<file path="src/rtl/histo_equalizer_if.sv">
// Pixel stream and cumulative-bin handshake bundle for the histogram equalizer.
// slave = equalizer side, master = driver of pixels and bins.
interface histo_equalizer_if #(
  parameter int CUM_WIDTH = 20
);
  logic                 iFval;
  logic                 iDval;
  logic [7:0]           iGrey;
  logic                 iCum_Valid;
  logic [7:0]           iCum_Bin;
  logic [CUM_WIDTH-1:0] iCum_Data;
  logic                 oCum_Ready;
  logic [7:0]           oGrey_Eq;
  logic                 oDval;
  logic                 oLut_Active;

  modport slave (
    input  iFval, iDval, iGrey, iCum_Valid, iCum_Bin, iCum_Data,
    output oCum_Ready, oGrey_Eq, oDval, oLut_Active
  );

  modport master (
    output iFval, iDval, iGrey, iCum_Valid, iCum_Bin, iCum_Data,
    input  oCum_Ready, oGrey_Eq, oDval, oLut_Active
  );
endinterface

</file>
<file path="src/rtl/histo_equalizer.sv">
// Builds a 256-entry equalization LUT from cumulative bin counts with a serial divider,
// double-buffers it, and remaps the pixel stream through the active bank in 2 cycles.
module histo_equalizer #(
  parameter int NUM_PIXELS = 1024,
  parameter int CUM_WIDTH  = 20
) (
  input logic             iPclk,
  input logic             iRST,
  histo_equalizer_if.slave bus
);
  localparam int NW  = CUM_WIDTH + 8;
  localparam int NW1 = NW + 1;
  localparam int CW  = $clog2(NW);
  localparam logic [NW:0]   DIVISOR = NW1'(NUM_PIXELS);
  localparam logic [CW-1:0] LAST    = CW'(NW - 1);

  typedef enum logic [1:0] {S_IDLE, S_DIV, S_WRITE} state_e;

  state_e        state_q, state_d;
  logic [NW-1:0] num_q, num_d;
  logic [NW-1:0] rem_q, rem_d;
  logic [NW-1:0] quo_q, quo_d;
  logic [CW-1:0] cnt_q, cnt_d;
  logic [7:0]    bin_q, bin_d;
  logic          complete_q, complete_d;
  logic          act_sel_q, act_sel_d;
  logic          lut_active_q, lut_active_d;
  logic          fval_q;

  logic          accept, fval_rise, swap, lut_we;
  logic [NW:0]   rem_shift;
  logic [7:0]    lut_wdat;

  logic [7:0]    lut_q [0:511];
  logic [7:0]    lut_rd_q;
  logic          dval1_q, dval2_q;
  logic [7:0]    grey1_q, grey2_q;

  assign bus.oCum_Ready = (state_q == S_IDLE) && !iRST;
  assign accept         = bus.iCum_Valid && bus.oCum_Ready;
  assign fval_rise      = bus.iFval && !fval_q;
  // Swap looks at the pre-accept complete flag, so a same-cycle accept cannot block it.
  assign swap           = fval_rise && complete_q && (state_q == S_IDLE);
  assign rem_shift      = {rem_q, num_q[NW-1]};
  assign lut_wdat       = (|quo_q[NW-1:8]) ? 8'hFF : quo_q[7:0];

  always_comb begin
    state_d      = state_q;
    num_d        = num_q;
    rem_d        = rem_q;
    quo_d        = quo_q;
    cnt_d        = cnt_q;
    bin_d        = bin_q;
    complete_d   = complete_q;
    act_sel_d    = act_sel_q;
    lut_active_d = lut_active_q;
    lut_we       = 1'b0;

    if (swap) begin
      act_sel_d    = !act_sel_q;
      lut_active_d = 1'b1;
      complete_d   = 1'b0;
    end

    unique case (state_q)
      S_IDLE: begin
        if (accept) begin
          num_d   = NW'(bus.iCum_Data) * NW'(255);
          rem_d   = '0;
          quo_d   = '0;
          cnt_d   = '0;
          bin_d   = bus.iCum_Bin;
          state_d = S_DIV;
        end
      end
      S_DIV: begin
        num_d = num_q << 1;
        if (rem_shift >= DIVISOR) begin
          rem_d = NW'(rem_shift - DIVISOR);
          quo_d = {quo_q[NW-2:0], 1'b1};
        end else begin
          rem_d = rem_shift[NW-1:0];
          quo_d = {quo_q[NW-2:0], 1'b0};
        end
        cnt_d = cnt_q + 1'b1;
        if (cnt_q == LAST) state_d = S_WRITE;
      end
      S_WRITE: begin
        lut_we = 1'b1;
        if (bin_q == 8'hFF) complete_d = 1'b1;
        state_d = S_IDLE;
      end
      default: state_d = S_IDLE;
    endcase
  end

  always_ff @(posedge iPclk) begin
    if (iRST) begin
      state_q      <= S_IDLE;
      num_q        <= '0;
      rem_q        <= '0;
      quo_q        <= '0;
      cnt_q        <= '0;
      bin_q        <= '0;
      complete_q   <= 1'b0;
      act_sel_q    <= 1'b0;
      lut_active_q <= 1'b0;
      fval_q       <= 1'b0;
    end else begin
      state_q      <= state_d;
      num_q        <= num_d;
      rem_q        <= rem_d;
      quo_q        <= quo_d;
      cnt_q        <= cnt_d;
      bin_q        <= bin_d;
      complete_q   <= complete_d;
      act_sel_q    <= act_sel_d;
      lut_active_q <= lut_active_d;
      fval_q       <= bus.iFval;
    end
  end

  // LUT storage has no reset; passthrough hides stale contents until the first swap.
  always_ff @(posedge iPclk) begin
    if (lut_we) lut_q[{~act_sel_q, bin_q}] <= lut_wdat;
    lut_rd_q <= lut_q[{act_sel_q, bus.iGrey}];
  end

  always_ff @(posedge iPclk) begin
    if (iRST) begin
      dval1_q <= 1'b0;
      grey1_q <= '0;
      dval2_q <= 1'b0;
      grey2_q <= '0;
    end else begin
      dval1_q <= bus.iDval;
      grey1_q <= bus.iGrey;
      dval2_q <= dval1_q;
      grey2_q <= lut_active_q ? lut_rd_q : grey1_q;
    end
  end

  assign bus.oGrey_Eq    = grey2_q;
  assign bus.oDval       = dval2_q;
  assign bus.oLut_Active = lut_active_q;
endmodule

</file>
<file path="src/flat_wrapper.sv">
// flat-port wrapper written by rule: the top's interface ports become plain ports
module histo_equalizer_flat 
#(
  parameter int NUM_PIXELS = 1024,
  parameter int CUM_WIDTH  = 20
)
  (iPclk, iRST, bus_iFval, bus_iDval, bus_iGrey, bus_iCum_Valid, bus_iCum_Bin, bus_iCum_Data, bus_oCum_Ready, bus_oGrey_Eq, bus_oDval, bus_oLut_Active);
  histo_equalizer_if #(.CUM_WIDTH(CUM_WIDTH)) bus_i ();
  input logic iPclk;
  input logic iRST;
  input wire logic [$bits(bus_i.iFval)-1:0] bus_iFval;
  input wire logic [$bits(bus_i.iDval)-1:0] bus_iDval;
  input wire logic [$bits(bus_i.iGrey)-1:0] bus_iGrey;
  input wire logic [$bits(bus_i.iCum_Valid)-1:0] bus_iCum_Valid;
  input wire logic [$bits(bus_i.iCum_Bin)-1:0] bus_iCum_Bin;
  input wire logic [$bits(bus_i.iCum_Data)-1:0] bus_iCum_Data;
  output wire logic [$bits(bus_i.oCum_Ready)-1:0] bus_oCum_Ready;
  output wire logic [$bits(bus_i.oGrey_Eq)-1:0] bus_oGrey_Eq;
  output wire logic [$bits(bus_i.oDval)-1:0] bus_oDval;
  output wire logic [$bits(bus_i.oLut_Active)-1:0] bus_oLut_Active;
  assign bus_i.iFval = bus_iFval;
  assign bus_i.iDval = bus_iDval;
  assign bus_i.iGrey = bus_iGrey;
  assign bus_i.iCum_Valid = bus_iCum_Valid;
  assign bus_i.iCum_Bin = bus_iCum_Bin;
  assign bus_i.iCum_Data = bus_iCum_Data;
  assign bus_oCum_Ready = bus_i.oCum_Ready;
  assign bus_oGrey_Eq = bus_i.oGrey_Eq;
  assign bus_oDval = bus_i.oDval;
  assign bus_oLut_Active = bus_i.oLut_Active;
  histo_equalizer #(.NUM_PIXELS(NUM_PIXELS), .CUM_WIDTH(CUM_WIDTH)) u_core (.iPclk(iPclk), .iRST(iRST), .bus(bus_i));
endmodule
</file>
<file path="config.mk">
export PLATFORM = ihp-sg13g2
export DESIGN_NAME = histo_equalizer_flat
export DESIGN_NICKNAME = d
export VERILOG_FILES = /design/src/rtl/histo_equalizer_if.sv /design/src/rtl/histo_equalizer.sv /design/src/flat_wrapper.sv
export SDC_FILE = /design/constraint.sdc
export NUM_CORES = 2
export LEC_CHECK = 0
export ABC_CLOCK_PERIOD_IN_PS = 3700
export BUFFER_PORTS_ARGS = -buffer_cell sg13g2_buf_2
export CAP_MARGIN = 20
export CORE_MARGIN = 20
export CORE_UTILIZATION = 40
export DETAILED_ROUTE_END_ITERATION = 12
export HOLD_SLACK_MARGIN = 0.02
export REMOVE_ABC_BUFFERS = 1
export SYNTH_ARGS = -nofsm -noshare
export SYNTH_HDL_FRONTEND = slang
export SYNTH_SLANG_ARGS = --single-unit
</file>
<file path="constraint.sdc">
create_clock -name iPclk -period 3.7 [get_ports iPclk]
set_clock_uncertainty 0.2 [all_clocks]
set_input_delay 0.74 -clock iPclk [delete_from_list [all_inputs] [get_ports iPclk]]
set_output_delay 0.74 -clock iPclk [all_outputs]
set_load 0.03 [all_outputs]
</file>
# Yosys cells after proc, flatten, opt, wreduce, memory -nomap -nowiden
# Memories as Yosys holds them, arrays and structs flattened. A register that Yosys moved wholly into a read port is not among the register bits.
# Index checks and enable logic that the tools add are counted.
# word_totals
regBits	121
ram_bits	4096
output_inout_bits	11
wordCells	60
memories	1
# op_classes
add_sub_neg	2
n_mul	1
magnitude_cmp	1
eq_ne	6
mux	20
n_bitwise	1
reduce_logical	14
# mem_list
name	words	width	rd	rd_clocked_by_memory_dff	write_ports	line	text
u_core.lut_q	512	8	1	1	1	histo_equalizer.sv:34	logic [7:0] lut_q [0:511];
# ops
cell	count
28-bit case mux with 2 select lines	3
28-bit two-way mux	3
29-bit by 11-bit >= comparator with 1-bit output (second input constant)	1
20-bit by 8-bit multiplier with 28-bit output (second input constant)	1
28-bit by 11-bit subtractor with 28-bit output (second input constant)	1
20-bit OR reduction	1
8-bit two-way mux	2
5-bit case mux with 2 select lines	1
8-bit == test (second input constant)	1
1-bit two-way mux	7
2-bit AND reduction	3
5-bit by 1-bit adder with 5-bit output (second input constant)	1
5-bit == test (second input constant)	1
1-bit logical AND	5
5-bit two-way mux	1
2-bit two-way mux	2
2-bit by 1-bit inequality test with 1-bit output (second input constant)	2
2-bit case mux with 2 select lines	1
1-bit logical NOT	3
2-bit by 1-bit == test with 1-bit output (second input constant)	1
2-bit == test (second input constant)	1
2-bit logical NOT	1
2-bit nonzero test	1
1-bit NOT	1

# Depth between registers and ports, before layout
# logic_depth
ltp_word	7
mapped_depth	23
ltp_nobuf	16

# Worst setup path after synthesis
# Ideal clock, no wire load.
# synth_timing
kind	input to register
start	in bus_iCum_Data[0]
end	reg u_core.num_q[24]
setup_ns	0.139
t_arrival_ns	3.056
t_required_ns	3.361
path_slack_ns	0.305
cell_stages	22
path_cell_list	buf_4 -> or2_1 -> buf_2 -> buf_8 -> nor3_1 -> or4_1 -> nor4_2 -> xnor2_1 -> xnor2_1 -> buf_8 -> a21oi_2 -> nor4_2 -> a221oi_1 -> a21oi_2 -> a221oi_1 -> buf_1 -> a22oi_1 -> buf_2 -> nand2_1 -> nand2_1 -> mux2_1 -> a221oi_1
# synth_via
elab_chain_cells	3
# synth_rtl
item	line	text
start, declared	flat_wrapper.sv:16	input wire logic [$bits(bus_i.iCum_Data)-1:0] bus_iCum_Data;
20-bit by 8-bit multiplier with 28-bit output	histo_equalizer.sv:68	num_d = NW'(bus.iCum_Data) * NW'(255);
28-bit two-way mux	histo_equalizer.sv:67	if (accept) begin
28-bit case mux with 2 select lines	histo_equalizer.sv:65	unique case (state_q)
end signal, assigned	histo_equalizer.sv:111	num_q <= num_d;
end, declared	histo_equalizer.sv:20	logic [NW-1:0] num_q, num_d;
# Every way passes these cells. The select of a mux whose other input is x is not followed.
# A chain may end at the register's enable or synchronous reset.

# Worst setup path in the final report
# layout_timing
start	reg u_core.state_q[1]
end	mem u_core.lut_q[79][5]
# layout_via
elab_chain_cells	4
# layout_rtl
item	line	text
start, declared	histo_equalizer.sv:19	state_e state_q, state_d;
start signal, assigned	histo_equalizer.sv:110	state_q <= state_d;
2-bit == test	histo_equalizer.sv:65	
1-bit two-way mux	histo_equalizer.sv:65	
1-bit two-way mux	histo_equalizer.sv:125	if (lut_we) lut_q[{~act_sel_q, bin_q}] <= lut_wdat;
1-bit two-way mux (implied by the code)	histo_equalizer.sv:125	
end, declared	histo_equalizer.sv:34	
# Every way passes these cells.

==> insert_results.sql <==
INSERT INTO impl_metrics (metric_group, metric, value, unit) VALUES
('detailed_routing', 'wl', '761700', 'um'),
('die', 'number_of_tap_cells_inserted', '0', ''),
('die', 'pin_count', '52', ''),
('power_and_ir_drop', 'static-leakage-power', '31.70', 'uW'),
('clock_tree', 'insertion_delay_to_the_later_sink_of_the_worst_skew_pair', '0.57', 'ns'),
('detailed_routing', 'detailroute.via_count', '145200', ''),
('sta', 'post-route-period-util', '0.9159', ''),
('yosys', 'synth.lib_cells_used.distinct', '42', ''),
('die', 'initial_utilization', '0.4022', ''),
('grt', 'grt_pass1_wl', '1120000', 'um'),
('worst_setup_path', 'critical_path.max_fanout', '7', ''),
('yosys', 'yosysTopAreaCellShare', '0.5736', ''),
('detailed_routing', 'total_metal4_wirelength_after_detailed_routing', '21580', 'um'),
('worst_setup_path', 'cp-end-kind', 'flop', ''),
('worst_setup_path', 'timing.setup.critical_path_class', 'reg2reg', ''),
('outcome', 'violations_in_the_final_reports', 'max-fanout violations', ''),
('yosys', 'syn-cell-area', '360900', 'um^2'),
('yosys', 'synthMostInstantiatedCell', 'sg13g2_dfrbpq_1', ''),
('sta', 'drv_slew', '0', ''),
('grt', 'number_of_antenna_violations_at_the_first_check_in_global_routing', '19', ''),
('detailed_routing', 'first_pass_drt_iterations', '5', ''),
('sta', 'timing.final.setup_violations', '0', ''),
('grt', 'first_global_vias', '146900', ''),
('detailed_routing', 'drtIter0Drc', '7257', ''),
('sta', 'period_minus_slack', '3.389', 'ns'),
('finish', 'utilization', '0.4827', ''),
('clock_tree', 'cts_tree', 'done', ''),
('detailed_routing', 'wire_per_inst', '32.00', 'um'),
('sta', 'highest_attainable_clock_frequency', '0.2951', 'GHz'),
('outcome', 'status', 'finished with violations', ''),
('place', 'post_dp_cell_area', '399200', 'um^2'),
('clock_tree', 'cts.clk_slew.worst_paths', '0.03', 'ns'),
('worst_setup_path', 'worst_ep_required_time', '3.94', 'ns'),
('sta', 'report.final.hold_viol_count', '0', ''),
('detailed_routing', 'wirelength_metal2', '390100', 'um'),
('power_and_ir_drop', 'vdd.ir_drop.worst', '15.49', 'mV'),
('die', 'floorplan.die_area', '979800', 'um^2'),
('yosys', 'synthesis.yosys.warnings', '1', ''),
('clock_tree', 'numClockSinks', '4225', ''),
('sta', 'slew_at_the_pin_closest_to_its_max_slew_limit', '1.025', 'ns'),
('finish', 'finalNetCount', '23820', ''),
('clock_tree', 'cts_resized', '0', ''),
('detailed_routing', 'drc_errors', '0', ''),
('place', 'hpwl', '589900', 'um'),
('die', 'fp.dieH', '989.8', 'um'),
('yosys', 'synth_area_leader_cell', 'sg13g2_dfrbpq_1', ''),
('clock_tree', 'cts_buffer_depth', '5', ''),
('finish', 'design_area', '433100', 'um^2'),
('run', 'cap_violations', '0', ''),
('detailed_routing', 'antenna_left', '0', ''),
('place', 'io_buffer_count', '51', ''),
('yosys', 'synthCells', '18080', ''),
('worst_setup_path', 'critical_path_arrival', '3.63', 'ns'),
('finish', 'num-fill-cells', '49330', ''),
('grt', 'grt_use_total', '0.09673', ''),
('sta', 'drv_fanout', '6', ''),
('finish', 'ff_latch_area', '207000', 'um^2'),
('yosys', 'ys_seq_elements', '4225', ''),
('clock_tree', 'total_clock_buffers_created_by_cts', '726', ''),
('grt', 'global_route.overflow_total', '0', ''),
('clock_tree', 'cts-htree-levels', '7', ''),
('power_and_ir_drop', 'cellPowerDensity', '259.9', 'nW/um^2'),
('sta', 'rsz0062_at_grt', 'false', ''),
('sta', 'totalNegativeSetupSlack', '0', 'ns'),
('die', 'fp.coreArea', '897200', 'um^2'),
('die', 'placementRows', '250', ''),
('finish', 'layout-area-overhead-vs-synth', '20.02', '%'),
('place', 'gp_congestion', '0.4662', ''),
('detailed_routing', 'viasPerCell', '6.102', ''),
('clock_tree', 'post-cts-setup-buffer-count', '0', ''),
('yosys', 'synth.area.top_cells', 'sg13g2_dfrbpq_1 57%, sg13g2_mux4_1 14%, sg13g2_o21ai_1 9.2%', '');
[kinds of logic (layout without fill, tap and decap cells)]
logic type,count (synthesis),count (layout),synth area share
compound gates,4597,4597,0.1169
simple gates,5399,5399,0.1114
xor+xnor,205,205,0.008246
buf+inv,2269,3759,0.04712
other cells,1,4232,0.00002011
flops,4225,4225,0.5736
mux,1387,1387,0.1428
[worst max-delay path, stage by stage, from the launching register on]
cell and delay (ns):
sg13g2_dfrbpq_1 0.35, sg13g2_nor2b_1 0.33, sg13g2_nand3_1 0.39, sg13g2_nor2_1 0.87, sg13g2_buf_4 0.42, sg13g2_nand2_1 0.20
sg13g2_buf_1 0.20, sg13g2_buf_1 0.16, sg13g2_nand2_1 0.07, sg13g2_o21ai_1 0.05
[sequential cells by signal, summed over array words and instances (netlist names), 2 cells and up]
register and count:
u_core.cnt_q 5, u_core.quo_q 28, u_core.bus.oGrey_Eq 8, u_core.lut_rd_q 8, u_core.lut_q 4096, u_core.rem_q 28, u_core.state_q 2, u_core.grey1_q 8
u_core.num_q 28, u_core.bin_q 8
[through the flow]
step                instances  power [uW]  setup slack (ns)  hold slack (ns)
global route            23800      115000           0.05736          0.03058
finish                  23800      112600            0.3113          0.05664
global placement        23040       69240          -0.02849          0.04786
floorplan               20110       66470            -14.43          0.04316
CTS                     23800      112700            0.1623          0.03894
detailed placement      23040       69240          -0.01140          0.05082
[power breakdown]
group	total, uW	switching [uW]	internal [uW]
Clock	43700	14400	29300
Combinational	6700	3730	2970
Sequential	62200	65.3	62100
Total	113000	18200	94300
[worst paths after layout]
| path | startpoint | to | slack [ns] | depth (start not counted) |
|---|---|---|---|---|
| max | u_core.state_q[1] | u_core.lut_q[79][5] | 0.31 | 9 |
| min | u_core.dval1_q | u_core.bus.oDval | 0.06 | 1 |
| max reg2reg | u_core.state_q[1] | u_core.lut_q[79][5] | 0.31 | 9 |
| min reg2reg | u_core.dval1_q | u_core.bus.oDval | 0.06 | 1 |
[layout make-up]
| cell class | instances | area share |
|---|---|---|
| Inverter | 72 | 0.0009216 |
| Tie cell | 4225 | 0.07080 |
| Sequential cell | 4225 | 0.4779 |
| Clock inverter | 1 | 0.00001257 |
| Clock buffer | 744 | 0.07792 |
| Antenna cell | 7 | 0.00008797 |
| Timing Repair Buffer | 2942 | 0.05635 |
| Multi-Input combinational cell | 11590 | 0.3160 |
[layer usage]
| metal | track usage | share of wire | up-vias |
|---|---|---|---|
| Metal5 | 0.0003259 | 0.0016 | - |
| Metal4 | 0.002051 | 0.028 | 27 |
| Metal3 | 0.1643 | 0.46 | 2627 |
| Metal2 | 0.2253 | 0.51 | 68150 |
| Metal1 | - | - | 74450 |
[layout by cell type, fill, tap and decap left out, types with 59 or more instances in the layout]
cell             instances
sg13g2_and2_1           63
sg13g2_buf_8            74
sg13g2_nand2b_1         62
sg13g2_xnor2_1         152
sg13g2_nand2_1        4078
sg13g2_nor2_1          906
sg13g2_a21oi_1         805
sg13g2_buf_16          751
sg13g2_nand3_1          60
sg13g2_nor3_1           74
sg13g2_a22oi_1          80
sg13g2_buf_4           113
sg13g2_nor2b_1          59
sg13g2_dfrbpq_1       4225
sg13g2_mux4_1         1321
sg13g2_buf_2           374
sg13g2_mux2_1           66
sg13g2_buf_1          2365
sg13g2_o21ai_1        3640
sg13g2_inv_1            71
sg13g2_tiehi          4225
[repair_timing]
item | 4_1_cts | 5_1_grt
endpoints found under the setup margin | 0 | 0
hold endpoints to repair | 8 | 1
hold buffers | 8 | 1
No activity file was read; power rests on OpenSTA's default activity.
